**config.mk**
```make
export PLATFORM = asap7
export DESIGN_NAME = bit_serializer
export DESIGN_NICKNAME = d
export VERILOG_FILES = /design/src/rtl/bit_serializer.sv
export SDC_FILE = /design/constraint.sdc
export NUM_CORES = 1
export LEC_CHECK = 0
export BUFFER_PORTS_ARGS = -buffer_cell BUFx3_ASAP7_75t_R
export CAP_MARGIN = 30
export CORE_MARGIN = 3
export CORE_UTILIZATION = 48
export CORNER = TC
export CTS_CLUSTER_SIZE = 12
export DETAILED_ROUTE_END_ITERATION = 6
export MAX_ROUTING_LAYER = M5
export PLACE_DENSITY = 0.74
export SKIP_LAST_GASP = 1
export SLEW_MARGIN = 20
export SYNTH_ARGS = -nofsm -noshare
export SYNTH_HDL_FRONTEND = slang
export SYNTH_SLANG_ARGS = --single-unit
```
**constraint.sdc**
```tcl
# times in ps, capacitances in fF
create_clock -name clock -period 200 [get_ports clock]
set_input_delay 0 -clock clock [delete_from_list [all_inputs] [get_ports clock]]
set_output_delay 0 -clock clock [all_outputs]
set_load 1 [all_outputs]
```
**src/rtl/bit_serializer.sv**
```systemverilog
// Parallel-to-serial front end: shifts a WIDTH-bit word out MSB-first on x_out.
// Define BIT_SERIALIZER_PARITY_EN to append an even-parity bit after each word.
module bit_serializer #(
  parameter int unsigned WIDTH      = 8,
  parameter logic        IDLE_LEVEL = 1'b1
) (
  input  logic             clock,
  input  logic             reset,
  input  logic [WIDTH-1:0] data_in,
  input  logic             load_valid,
  output logic             load_ready,
  output logic             x_out,
  output logic             busy,
  output logic             done
);

  localparam int unsigned CNT_W = $clog2(WIDTH);
  localparam logic [CNT_W-1:0] CNT_LAST = CNT_W'(WIDTH - 1);

  typedef enum logic [1:0] {
    S_IDLE   = 2'd0,
    S_SHIFT  = 2'd1,
    S_PARITY = 2'd2
  } state_t;

  state_t           state_q, state_d;
  logic [WIDTH-1:0] shift_q, shift_d;
  logic [CNT_W-1:0] cnt_q, cnt_d;
  logic             x_q, x_d;
  logic             busy_q, busy_d;
  logic             done_q, done_d;
  logic             accept_c;
`ifdef BIT_SERIALIZER_PARITY_EN
  logic             par_q, par_d;
`endif

  // Ready in idle and in the last cycle of a word, allowing zero-gap reloads
  always_comb begin
    load_ready = 1'b0;
    case (state_q)
      S_IDLE:   load_ready = 1'b1;
`ifdef BIT_SERIALIZER_PARITY_EN
      S_PARITY: load_ready = 1'b1;
`else
      S_SHIFT:  load_ready = (cnt_q == '0);
`endif
      default:  load_ready = 1'b0;
    endcase
  end

  assign accept_c = load_valid && load_ready;

  always_comb begin
    state_d = state_q;
    shift_d = shift_q;
    cnt_d   = cnt_q;
`ifdef BIT_SERIALIZER_PARITY_EN
    par_d   = par_q;
`endif
    case (state_q)
      S_IDLE: state_d = S_IDLE;
      S_SHIFT: begin
        shift_d = shift_q << 1;
        if (cnt_q != '0) begin
          cnt_d = cnt_q - CNT_W'(1);
        end else begin
`ifdef BIT_SERIALIZER_PARITY_EN
          state_d = S_PARITY;
`else
          state_d = S_IDLE;
`endif
        end
      end
`ifdef BIT_SERIALIZER_PARITY_EN
      S_PARITY: state_d = S_IDLE;
`endif
      default: state_d = S_IDLE;
    endcase

    // An accepted load only happens in an exit cycle, so it overrides the exit
    if (accept_c) begin
      state_d = S_SHIFT;
      shift_d = data_in;
      cnt_d   = CNT_LAST;
`ifdef BIT_SERIALIZER_PARITY_EN
      par_d   = ^data_in;
`endif
    end

    x_d = IDLE_LEVEL;
    case (state_d)
      S_SHIFT:  x_d = shift_d[WIDTH-1];
`ifdef BIT_SERIALIZER_PARITY_EN
      S_PARITY: x_d = par_q;
`endif
      default:  x_d = IDLE_LEVEL;
    endcase
    busy_d = (state_d != S_IDLE);
`ifdef BIT_SERIALIZER_PARITY_EN
    done_d = (state_d == S_PARITY);
`else
    done_d = (state_d == S_SHIFT) && (cnt_d == '0);
`endif
  end

  always_ff @(posedge clock or posedge reset) begin
    if (reset) begin
      state_q <= S_IDLE;
      shift_q <= '0;
      cnt_q   <= '0;
      x_q     <= IDLE_LEVEL;
      busy_q  <= 1'b0;
      done_q  <= 1'b0;
`ifdef BIT_SERIALIZER_PARITY_EN
      par_q   <= 1'b0;
`endif
    end else begin
      state_q <= state_d;
      shift_q <= shift_d;
      cnt_q   <= cnt_d;
      x_q     <= x_d;
      busy_q  <= busy_d;
      done_q  <= done_d;
`ifdef BIT_SERIALIZER_PARITY_EN
      par_q   <= par_d;
`endif
    end
  end

  assign x_out = x_q;
  assign busy  = busy_q;
  assign done  = done_q;

endmodule

```
## Word-level counts from Yosys, hierarchy flattened

Cells that the tools add are included.

- Bits in latches: 0
- Memory bits (read-only): 0
- Memories: 0
- Input port bits: 11
- Bits in writable memories: 0
- Flip-flop bits (word level): 16

- Shift-type cells: 0
- Reductions and logical operators: 8
- Div/mod/pow operators: 0
- Order comparisons: 0
- Eq/ne operators: 2
- Multiply operators: 0
- Bitwise gates (word level): 0
- Add/sub/neg operators: 1
- Mux-type cells: 10

Operator list:

| kind | number |
|---|---|
| $mux W8 | 2 |
| $mux W3 | 3 |
| $logic_not A3 Y1 | 2 |
| $mux W2 | 3 |
| $eq A2 B1 Y1 const B | 2 |
| $reduce_bool A2 Y1 | 2 |
| $reduce_bool A3 Y1 | 1 |
| $sub A3 B1 Y3 const B | 1 |
| $logic_and A1 B1 Y1 | 2 |
| $logic_not A2 Y1 | 1 |
| $pmux W1 S2 | 1 |
| $mux W1 | 1 |

## Depth between registers and ports, before layout

Gate-level depths: netlist of run 1.

- Word-level depth: 6
- Mapped depth: 6
- Mapped depth without buffers: 5

## Worst setup path after synthesis of run 1

No wires, ideal clock.

- Kind: register to register
- From: register cnt_q[0]
- To: register shift_q[1]
- Period minus slack after synthesis: 207.1 ps
- Setup slack: -7.1 ps
- Library setup time: 8.4 ps
- Cell stages (with the launch flop): 7
- Data required time: 191.6 ps
- Arrival time: 198.6 ps
- Path through: DFFASRHQNx1 AND3x2 NOR2x2 INVx3 BUFx12f AOI221x1 AO21x2

- Word-level cells in the longest chain between the ends: 4

RTL lines:

| element | RTL line | text |
|---|---|---|
| start, declared | 28 | `logic [CNT_W-1:0] cnt_q, cnt_d;` |
| start signal, assigned | 120 | `cnt_q <= cnt_d;` |
| $logic_not A3 Y1 (*) | 45 | `S_SHIFT: load_ready = (cnt_q == '0);` |
| $pmux W1 S2 (*) | 40 | `case (state_q)` |
| named net load_ready | 11 | `output logic load_ready,` |
| $logic_and A1 B1 Y1 (*) | 51 | `assign accept_c = load_valid && load_ready;` |
| $mux W8 or $reduce_bool A2 Y1 (tied branches) | - |  |
| end signal, assigned | 119 | `shift_q <= shift_d;` |
| end, declared | 27 | `logic [WIDTH-1:0] shift_q, shift_d;` |

The timed path passes the listed nets; every way through them passes the cells marked *.
A chain may end at the register's enable or synchronous reset.

## Final worst setup path of run 1

- From: register cnt_q[2]
- To: output port load_ready

- Word-level cells in the longest chain between the ends: 2

RTL lines:

| element | RTL line |
|---|---|
| $logic_not A3 Y1 | 45 |
| $pmux W1 S2 | 40 |
| end, declared | 11 |

No other way between the ends.

==> results.yml, run 1 <==
detailed_routing:
  drcViolationCount: 0
  route.m4.wl_um: 28
  wl_m2_um: 69
  vias: 807
  antenna_left: 0
  wirelength_um: 220
  wl_m3_um: 105
  first_pass_iters: 3
  avgRoutedWirePerCell_um: 1.48
  drtIter0Drc: 1
  via_per_inst: 5.42
power_and_ir_drop:
  total_power_w: 0.000450
  leakage_nw: 10.7
  seq_power_share_pct: 31.8
  power_frac_comb_pct: 58.0
  peakVddDrop_mv: 10.7
  p_switching_w: 0.000155
  power_density_nw_per_um2: 30000
  internal-power_w: 0.000296
  swShare_pct: 34.3
  power_frac_clock_pct: 10.1
die:
  core_area_um2: 19.8
  rows: 16
  start_util_pct: 51.5
  die_area_um2: 113
  die_y_um: 10.6
  die_x_um: 10.6
  ios: 15
logic_synthesis:
  synth-simple-area-share_pct: 14.6
  synth_compound_area_share_pct: 28.4
  synth_comb_area_leader: "compound AO/OA/AOI/OAI gates"
  synthFlopType: "DFFASRHQNx1"
  synth_cell_types: 23
  syn_area_per_cell_um2: 0.162
  ys_ff_latch: 13
  synth-seq-area-share_pct: 48.2
  synth-xor-area-share_pct: 0
  async_reset_ff_share_pct: 100
  syn-cell-area_um2: 10.2
  synth_cells: 63
  synth_warnings: 1
  synthAdderAreaFrac_pct: 0
sta:
  worst_slew_pin_slew_ps: 112
  slew_headroom_pct: 65.1
  fmax_mhz: 4940
  hold_violations: 0
  fin_ws_ps: -2.30
  whs_ps: 11.2
  skew_ps: 2.90
  finalCriticalPeriod_ps: 202
  finalCritPeriodShare_pct: 101
  final-setup-viol-count: 1
  finalSetupTns_ps: -2.30
  maxSlewViolCount: 0
  rsz0062_at_grt: "yes"
clock_network:
  numCtsBuffers: 3
  clk_pin_slew_worst_paths_ps: 25
  worstSkewPairLatency_ps: 42
  cts_tree: "built"
  clock_sinks: 13
  clockBufferDepth: 2
  cts_root_buffer: "BUFx2"
  htree_levels: 1
finish:
  layout.nets: 129
  area_growth_pct: 46.8
  drive_above_1_share_pct: 56.4
  diodes: 0
  post-route-util_pct: 75.7
grt:
  grt_pass1_vias: 797
  track_usage_pct: 3.23
  grt_pass1_wl_um: 354
  grt_overflow: 0
  grt_max_degree: 16
hold_path:
  min_path_type: "in -> reg"
outcome:
  violations: "negative setup slack"
  outcome: "complete, but fails checks"
run:
  cap_violations: 0
worst_setup_path:
  start_kind: "flop"
  crit_path_max_fanout: 6
  arrival_ps: 202
  cp.required_ps: 200
  path_class: "reg -> out"
  endpoint_kind: "output port"
placement:
  dp.final_hpwl_um: 161
  dp_slack_ps: 3.45
  numPortBuffers: 14
  gp_congestion: 0.502
[sequential cells by signal, summed over array words and instances, names as in the netlist]
name and count:
cnt_q 3, done 1, shift_q 7, state_q 1
x_out 1
[final timing paths]
check / start / endpoint / slack [ps] / depth (start not counted)
setup / recovery: cnt_q[2]$_DFF_PP0_ / load_ready / -2 / 5
hold reg to reg: shift_q[6]$_DFFE_PP0P_ / x_out$_DFF_PP1_ / 58 / 1
hold / removal: data_in[3] / shift_q[3]$_DFFE_PP0P_ / 11 / 4
setup reg to reg: cnt_q[2]$_DFF_PP0_ / shift_q[6]$_DFFE_PP0P_ / 3 / 5
min in group asynchronous: reset / cnt_q[1]$_DFF_PP0_ / 12 / 4
max in group asynchronous: reset / x_out$_DFF_PP1_ / 133 / 4
[critical path, cell delays in order, from the launching register on]
cell	delay, ps
DFFASRHQNx1	63
AND3x2	34
NOR2x2	13
INVx3	13
BUFx6f	20
BUFx6f	15
[power groups by stage]
stage | Sequential (W) | Clock, W | Combinational [W]
6_report | 0.000143 | 0.0000457 | 0.000261
5_1_grt | 0.000146 | 0.0000483 | 0.000275
4_1_cts | 0.000145 | 0.0000457 | 0.000259
3_5_place_dp | 0.000147 | 0 | 0.000242
3_3_place_gp | 0.000146 | 0 | 0.000241
2_1_floorplan | 0.000154 | 0 | 0.000179
[what timing repair did]
| item | in CTS | in global routing |
|---|---|---|
| resized for setup | 2 | 0 |
| hold buffers | 18 | 0 |
| endpoints found under the setup margin | 7 | 8 |
| setup buffers | 1 | 1 |
| hold endpoints to repair | 22 | 0 |
| pin swaps | 1 | 0 |
[final cells by class]
class | instances | area [um2]
fillers | 101 | 4.83
repair buffers | 41 | 3.44
flip-flops and latches | 13 | 4.93
well taps | 32 | 0.933
multi-input cells | 37 | 4.39
inverters | 9 | 0.452
tie cells | 13 | 0.569
clock buffers | 4 | 0.292
[metal layers]
layer / global-route usage [%] / up-vias / part of all wire [%]
M1: - / 314 / -
M7: - / - / 0
M6: - / 0 / 0
M3: 4.74 / 37 / 48
M4: 1.86 / 13 / 13
M2: 4.21 / 443 / 31
M5: 1.45 / 0 / 7.7
[kinds of logic after synthesis]
logic type / Yosys count
AOI/OAI and AO/OA: 21
and+or+nand+nor: 16
DFF: 13
buffers and inverters: 12
other: 1
[synth_stat cells, types with 2 or more instances]
| cell type | count | area, um2 |
|---|---|---|
| INVx1 | 7 | 0.306 |
| AO21x2 | 6 | 0.612 |
| AND2x2 | 7 | 0.612 |
| AO21x1 | 3 | 0.262 |
| OR3x1 | 2 | 0.175 |
| DFFASRHQNx1 | 13 | 4.93 |
| BUFx2 | 2 | 0.146 |
| INVx3 | 2 | 0.146 |
| NOR2x1 | 2 | 0.175 |
| AOI221x1 | 6 | 1.22 |
[layout by cell type (no fill, tap or decap)]
cell type | Yosys | final
AND2x2 | 7 | 7
AND3x1 | 1 | 1
AND3x2 | 1 | 1
AND4x1 | 1 | 1
AO21x1 | 3 | 3
AO21x2 | 6 | 6
AO22x1 | 1 | 1
AO32x1 | 1 | 1
AOI21x1 | 1 | 1
AOI221x1 | 6 | 6
BUFx2 | 2 | 22
BUFx3 | 0 | 21
BUFx6f | 0 | 2
DFFASRHQNx1 | 13 | 13
INVx1 | 7 | 7
INVx3 | 2 | 2
NOR2x1 | 2 | 2
NOR2x2 | 1 | 1
OA211x2 | 1 | 1
OA21x2 | 1 | 1
OA31x2 | 1 | 1
OR2x2 | 1 | 1
OR3x1 | 2 | 2
TIEHIx1 | 1 | 13
[per-stage QoR]
stage               cell area (um2)  std cells
global route                   15.0        149
global placement               13.2        125
floorplan                      10.7         75
finish                         15.0        149
detailed placement             13.2        125
CTS                            14.9        148
(Power assumes the default switching activity.)
==> run 2: changes to the inputs <==
--- a/config.mk
+++ b/config.mk
@@ -14,6 +14,7 @@
 export DETAILED_ROUTE_END_ITERATION = 6
 export MAX_ROUTING_LAYER = M5
 export PLACE_DENSITY = 0.74
+export REMOVE_ABC_BUFFERS = 1
 export SKIP_LAST_GASP = 1
 export SLEW_MARGIN = 20
 export SYNTH_ARGS = -nofsm -noshare
==> results.yml, run 2 (synthesized netlist as in run 1, its figures left out) <==
outcome:
  outcome: "complete, but fails checks"
  violations: "negative setup slack"
sta:
  maxSlewViolCount: 0
  rsz0062_at_grt: "yes"
  whs_ps: 10.6
  fin_ws_ps: -6.08
  skew_ps: 2.78
  fmax_mhz: 4850
  hold_violations: 0
  finalCriticalPeriod_ps: 206
  slew_headroom_pct: 65.0
  finalCritPeriodShare_pct: 103
  worst_slew_pin_slew_ps: 112
  final-setup-viol-count: 1
worst_setup_path:
  crit_path_max_fanout: 5
  ff2ff_setup_slack_ps: 1
  slowest_delay_ps: 64
  crit_chain: "AND3x2 > NOR2x2 > INVx3 > BUFx6f > BUFx6f"
  worstReg2RegEnd: "shift_q[4]$_DFFE_PP0P_"
  cpMostUsedCell: "BUFx6f"
  r2r-start: "cnt_q[2]$_DFF_PP0_"
  slowest_stage: "DFFASRHQNx1"
  cp.required_ps: 200
  worst-r2r-cell-count: 5
  arrival_ps: 206
  endpoint_kind: "output port"
  crit_buf_inv: 3
  start_kind: "flop"
  path_class: "reg -> out"
  path_delay_family: "flip-flops"
power_and_ir_drop:
  power_frac_clock_pct: 10.1
  peakVddDrop_mv: 9.99
  leakage_nw: 10.7
  seq_power_share_pct: 32.4
  p_switching_w: 0.000154
  swShare_pct: 34.4
  power_frac_comb_pct: 57.5
  internal-power_w: 0.000293
  power_density_nw_per_um2: 29900
placement:
  numPortBuffers: 14
  dp.final_hpwl_um: 157
  gp_congestion: 0.481
  place_area_um2: 13.2
die:
  die_y_um: 10.6
  core_area_um2: 19.8
  rows: 16
  die_area_um2: 113
  ios: 15
  die_x_um: 10.6
  start_util_pct: 51.5
grt:
  track_usage_pct: 3.11
  grt_overflow: 0
  grt_pass1_vias: 762
  grt_max_degree: 16
  grt_pass1_wl_um: 342
finish:
  design_area_um2: 15.0
  reg.largest.list: "shift_q x7, cnt_q x3"
  area_growth_pct: 46.5
  layout.nets: 128
  largest_register: "shift_q"
  largest_reg_flops: 7
  layout_common_cells: "BUFx2 (22), BUFx3 (19), DFFASRHQNx1 (13), TIEHIx1 (13)"
  drive_above_1_share_pct: 56.0
  diodes: 0
  post-route-util_pct: 75.5
  final_common_cell: "BUFx2"
detailed_routing:
  vias: 787
  avgRoutedWirePerCell_um: 1.43
  via_per_inst: 5.32
  antenna_left: 0
  first_pass_iters: 3
  wirelength_um: 212
  drcViolationCount: 0
  drtIter0Drc: 10
clock_network:
  htree_levels: 1
  worstSkewPairLatency_ps: 42
  cts_tree: "built"
  numCtsBuffers: 3
  clock_sinks: 13
  cts_root_buffer: "BUFx2"
  clk_pin_slew_worst_paths_ps: 24
  clockBufferDepth: 2
run:
  cap_violations: 0
hold_path:
  min_path_type: "in -> reg"
  worstHoldStart: "load_valid"
  hold_end: "state_q[0]$_DFF_PP0_"
  whs_path_depth: 3
[run 2: layout make-up]
type	count	area, um2
clock buffer	4	0.292
fill	108	4.86
inverter	9	0.452
multi-input combinational	37	4.39
sequential	13	4.93
tap	32	0.933
tie	13	0.569
timing repair buffer	40	3.41
[run 2: per-stage QoR]
step	setup TNS (ps)	setup WS [ps]	cells	total power [W]
detailed placement	0	6.19	125	0.000391
floorplan	-173	-25.5	72	0.000311
finish	-6.08	-6.08	148	0.000447
CTS	-6.13	-6.13	147	0.000446
global placement	0	5.34	125	0.000390
global route	-37.3	-13.4	148	0.000465
[run 2: metal layers]
metal	up-vias	global-route usage [%]	part of all wire, %	wire length (um)
M1	312	-	-	-
M2	425	4.17	33	69
M3	34	4.90	53	112
M4	16	1.47	9.0	19
M5	0	1.12	5.2	11
M6	0	-	0	0
M7	-	-	0	0
[run 2: worst max-delay path by stage]
stage                               startpoint  slack [ps]  depth (start not counted)                endpoint
after CTS                   cnt_q[2]$_DFF_PP0_          -6                          5              load_ready
after global routing        cnt_q[2]$_DFF_PP0_         -13                          5              load_ready
after detailed placement    cnt_q[2]$_DFF_PP0_           6                          6  shift_q[2]$_DFFE_PP0P_
final                       cnt_q[2]$_DFF_PP0_          -6                          5              load_ready
after floorplan           state_q[0]$_DFF_PP0_         -26                          4  shift_q[1]$_DFFE_PP0P_
after global placement      cnt_q[2]$_DFF_PP0_           5                          6  shift_q[1]$_DFFE_PP0P_
[run 2: worst min-delay path, delay by kind of cell]
kind / cells / cell delay, ps
buffers and inverters: 2 / 42
and+or+nand+nor: 1 / 27
[run 2: timing repair]
item                                    in CTS  in global routing
gates resized for setup                      2                  0
hold endpoints to repair                    22                  0
pin swaps                                    1                  0
endpoints found under the setup margin       1                  8
hold buffers                                18                  0
setup buffers                                0                  1
[run 2: power groups by stage]
stage	sequential (W)	combinational (W)	clock (W)
2_1_floorplan	0.000157	0.000153	0
3_3_place_gp	0.000147	0.000243	0
3_5_place_dp	0.000148	0.000243	0
4_1_cts	0.000145	0.000255	0.0000453
5_1_grt	0.000147	0.000270	0.0000480
6_report	0.000145	0.000257	0.0000452
==> run 3: changes to the inputs <==
--- a/config.mk
+++ b/config.mk
@@ -7,13 +7,16 @@
 export LEC_CHECK = 0
 export BUFFER_PORTS_ARGS = -buffer_cell BUFx3_ASAP7_75t_R
 export CAP_MARGIN = 30
+export CELL_PAD_IN_SITES_DETAIL_PLACEMENT = 0
+export CELL_PAD_IN_SITES_GLOBAL_PLACEMENT = 1
 export CORE_MARGIN = 3
-export CORE_UTILIZATION = 48
+export CORE_UTILIZATION = 39
 export CORNER = TC
 export CTS_CLUSTER_SIZE = 12
 export DETAILED_ROUTE_END_ITERATION = 6
+export GPL_TIMING_DRIVEN = 0
 export MAX_ROUTING_LAYER = M5
-export PLACE_DENSITY = 0.74
+export PLACE_DENSITY_LB_ADDON = 0.1
 export REMOVE_ABC_BUFFERS = 1
 export SKIP_LAST_GASP = 1
 export SLEW_MARGIN = 20
==> results.yml, run 3 (synthesized netlist as in run 1, its figures left out) <==
outcome:
  outcome: "complete, no violations"
detailed_routing:
  antenna_left: 0
  drtIter0Drc: 15
  wirelength_um: 208
  vias: 768
  route.m4.wl_um: 21
  via_per_inst: 5.09
  wl_m3_um: 97
  avgRoutedWirePerCell_um: 1.38
  first_pass_iters: 4
  drcViolationCount: 0
  wl_m2_um: 75
placement:
  dp_slack_ps: -47.7
  place_inst: 122
  gp_congestion: 0.459
  dp.final_hpwl_um: 148
  numPortBuffers: 14
finish:
  layout_common_cells: "BUFx2 (22), BUFx3 (20), DFFASRHQNx1 (13), TIEHIx1 (13), INVx1 (7)"
  final_common_cell: "BUFx2"
  stdcell_count: 151
  area_growth_pct: 45.5
  largest_register: "shift_q"
  drive_above_1_share_pct: 55.7
  largest_reg_flops: 7
  layout.nets: 127
  reg.largest.list: "shift_q x7, cnt_q x3"
  diodes: 0
clock_network:
  worstSkewPairLatency_ps: 42
  clock_sinks: 13
  cts_tree: "built"
  numCtsBuffers: 3
  clockBufferDepth: 2
  cts_root_buffer: "BUFx2"
  htree_levels: 1
  clk_pin_slew_worst_paths_ps: 25
sta:
  rsz0062_at_grt: "yes"
  finalCritPeriodShare_pct: 99.3
  slew_headroom_pct: 65.5
  hold_violations: 0
  skew_ps: 3.26
  fin_ws_ps: 1.33
  worst_slew_pin_slew_ps: 110
  maxSlewViolCount: 0
  fmax_mhz: 5030
  finalCriticalPeriod_ps: 199
  final-setup-viol-count: 0
grt:
  track_usage_pct: 2.77
  grt_pass1_wl_um: 331
  grt_pass1_vias: 782
  grt_max_degree: 16
  grt_overflow: 0
die:
  die_y_um: 11.1
  core_area_um2: 24.7
  die_area_um2: 124
  ios: 15
  start_util_pct: 41.4
  rows: 18
  die_x_um: 11.1
worst_setup_path:
  arrival_ps: 224
  path_class: "reg -> reg"
  endpoint_kind: "flop"
  cp.required_ps: 225
  crit_path_max_fanout: 6
  start_kind: "flop"
power_and_ir_drop:
  total_power_w: 0.000429
  peakVddDrop_mv: 10.8
  leakage_nw: 10.3
  power_density_nw_per_um2: 28900
run:
  cap_violations: 0
hold_path:
  min_path_type: "in -> reg"
==> run 3: cell types whose count changed in the layout (fill, tap and decap cells not counted), sizes merged <==
| cell | change |
|---|---|
| BUF | -2 |
| INV | +1 |
==> run 3: routing by layer <==
layer	part of all wire, %	global-route usage (%)	vias up
M4	10	1.58	10
M1	-	-	310
M6	0	-	0
M7	0	-	-
M2	36	3.81	417
M5	6.3	1.30	0
M3	47	3.87	31
==> run 3: final cells by class <==
cell class	instances	area [um2]
Fill cell	133	9.80
Sequential cell	13	4.93
Multi-Input combinational cell	37	4.45
Timing Repair Buffer	38	3.06
Tap cell	36	1.05
Tie cell	13	0.569
Inverter	9	0.467
Clock buffer	4	0.292
Timing Repair inverter	1	0.0583
==> run 3: worst paths after layout <==
path / start / to / slack (ps) / cells after the start
max: cnt_q[2]$_DFF_PP0_ / shift_q[4]$_DFFE_PP0P_ / 1 / 5
min: data_in[1] / shift_q[1]$_DFFE_PP0P_ / 9 / 4
max reg2reg: cnt_q[2]$_DFF_PP0_ / shift_q[4]$_DFFE_PP0P_ / 1 / 5
min reg2reg: shift_q[6]$_DFFE_PP0P_ / x_out$_DFF_PP1_ / 57 / 1
max in group asynchronous: reset / x_out$_DFF_PP1_ / 133 / 4
min in group asynchronous: reset / done$_DFF_PP0_ / 11 / 4
==> run 3: metrics by stage <==
stage | hold WS, ps | TNS [ps] | util (%) | instance area [um2]
3_5_place_dp | 26.5 | -367 | 51.1 | 12.6
3_3_place_gp | 26.4 | -369 | 51.1 | 12.6
6_report | 9.49 | 0 | 60.3 | 14.9
4_1_cts | 8.42 | -8.56 | 59.9 | 14.8
2_1_floorplan | 6.21 | -173 | - | 10.3
5_1_grt | 7.33 | -13.8 | 60.3 | 14.9
==> run 3: power breakdown <==
part           switching, W  internal [W]  leakage (nW)
Sequential        0.0000199      0.000124          2.22
Clock             0.0000250     0.0000203         0.273
Combinational      0.000107      0.000133          7.77
Total              0.000152      0.000277          10.3
==> run 3: worst max-delay path, cell delays in order (launching register included) <==
cell and delay [ps]:
DFFASRHQNx1 67, AND3x2 36, NOR2x2 17, INVx4 15, AND2x4 24, AO21x2 21
==> run 3: repair_timing <==
item | in CTS | in global routing
setup buffers | 5 | 1
pin swaps | 6 | 0
endpoints found under the hold margin | 22 | 0
gates resized for setup | 2 | 0
endpoints found under the setup margin | 13 | 8
gates cloned | 1 | 0
hold buffers | 18 | 0
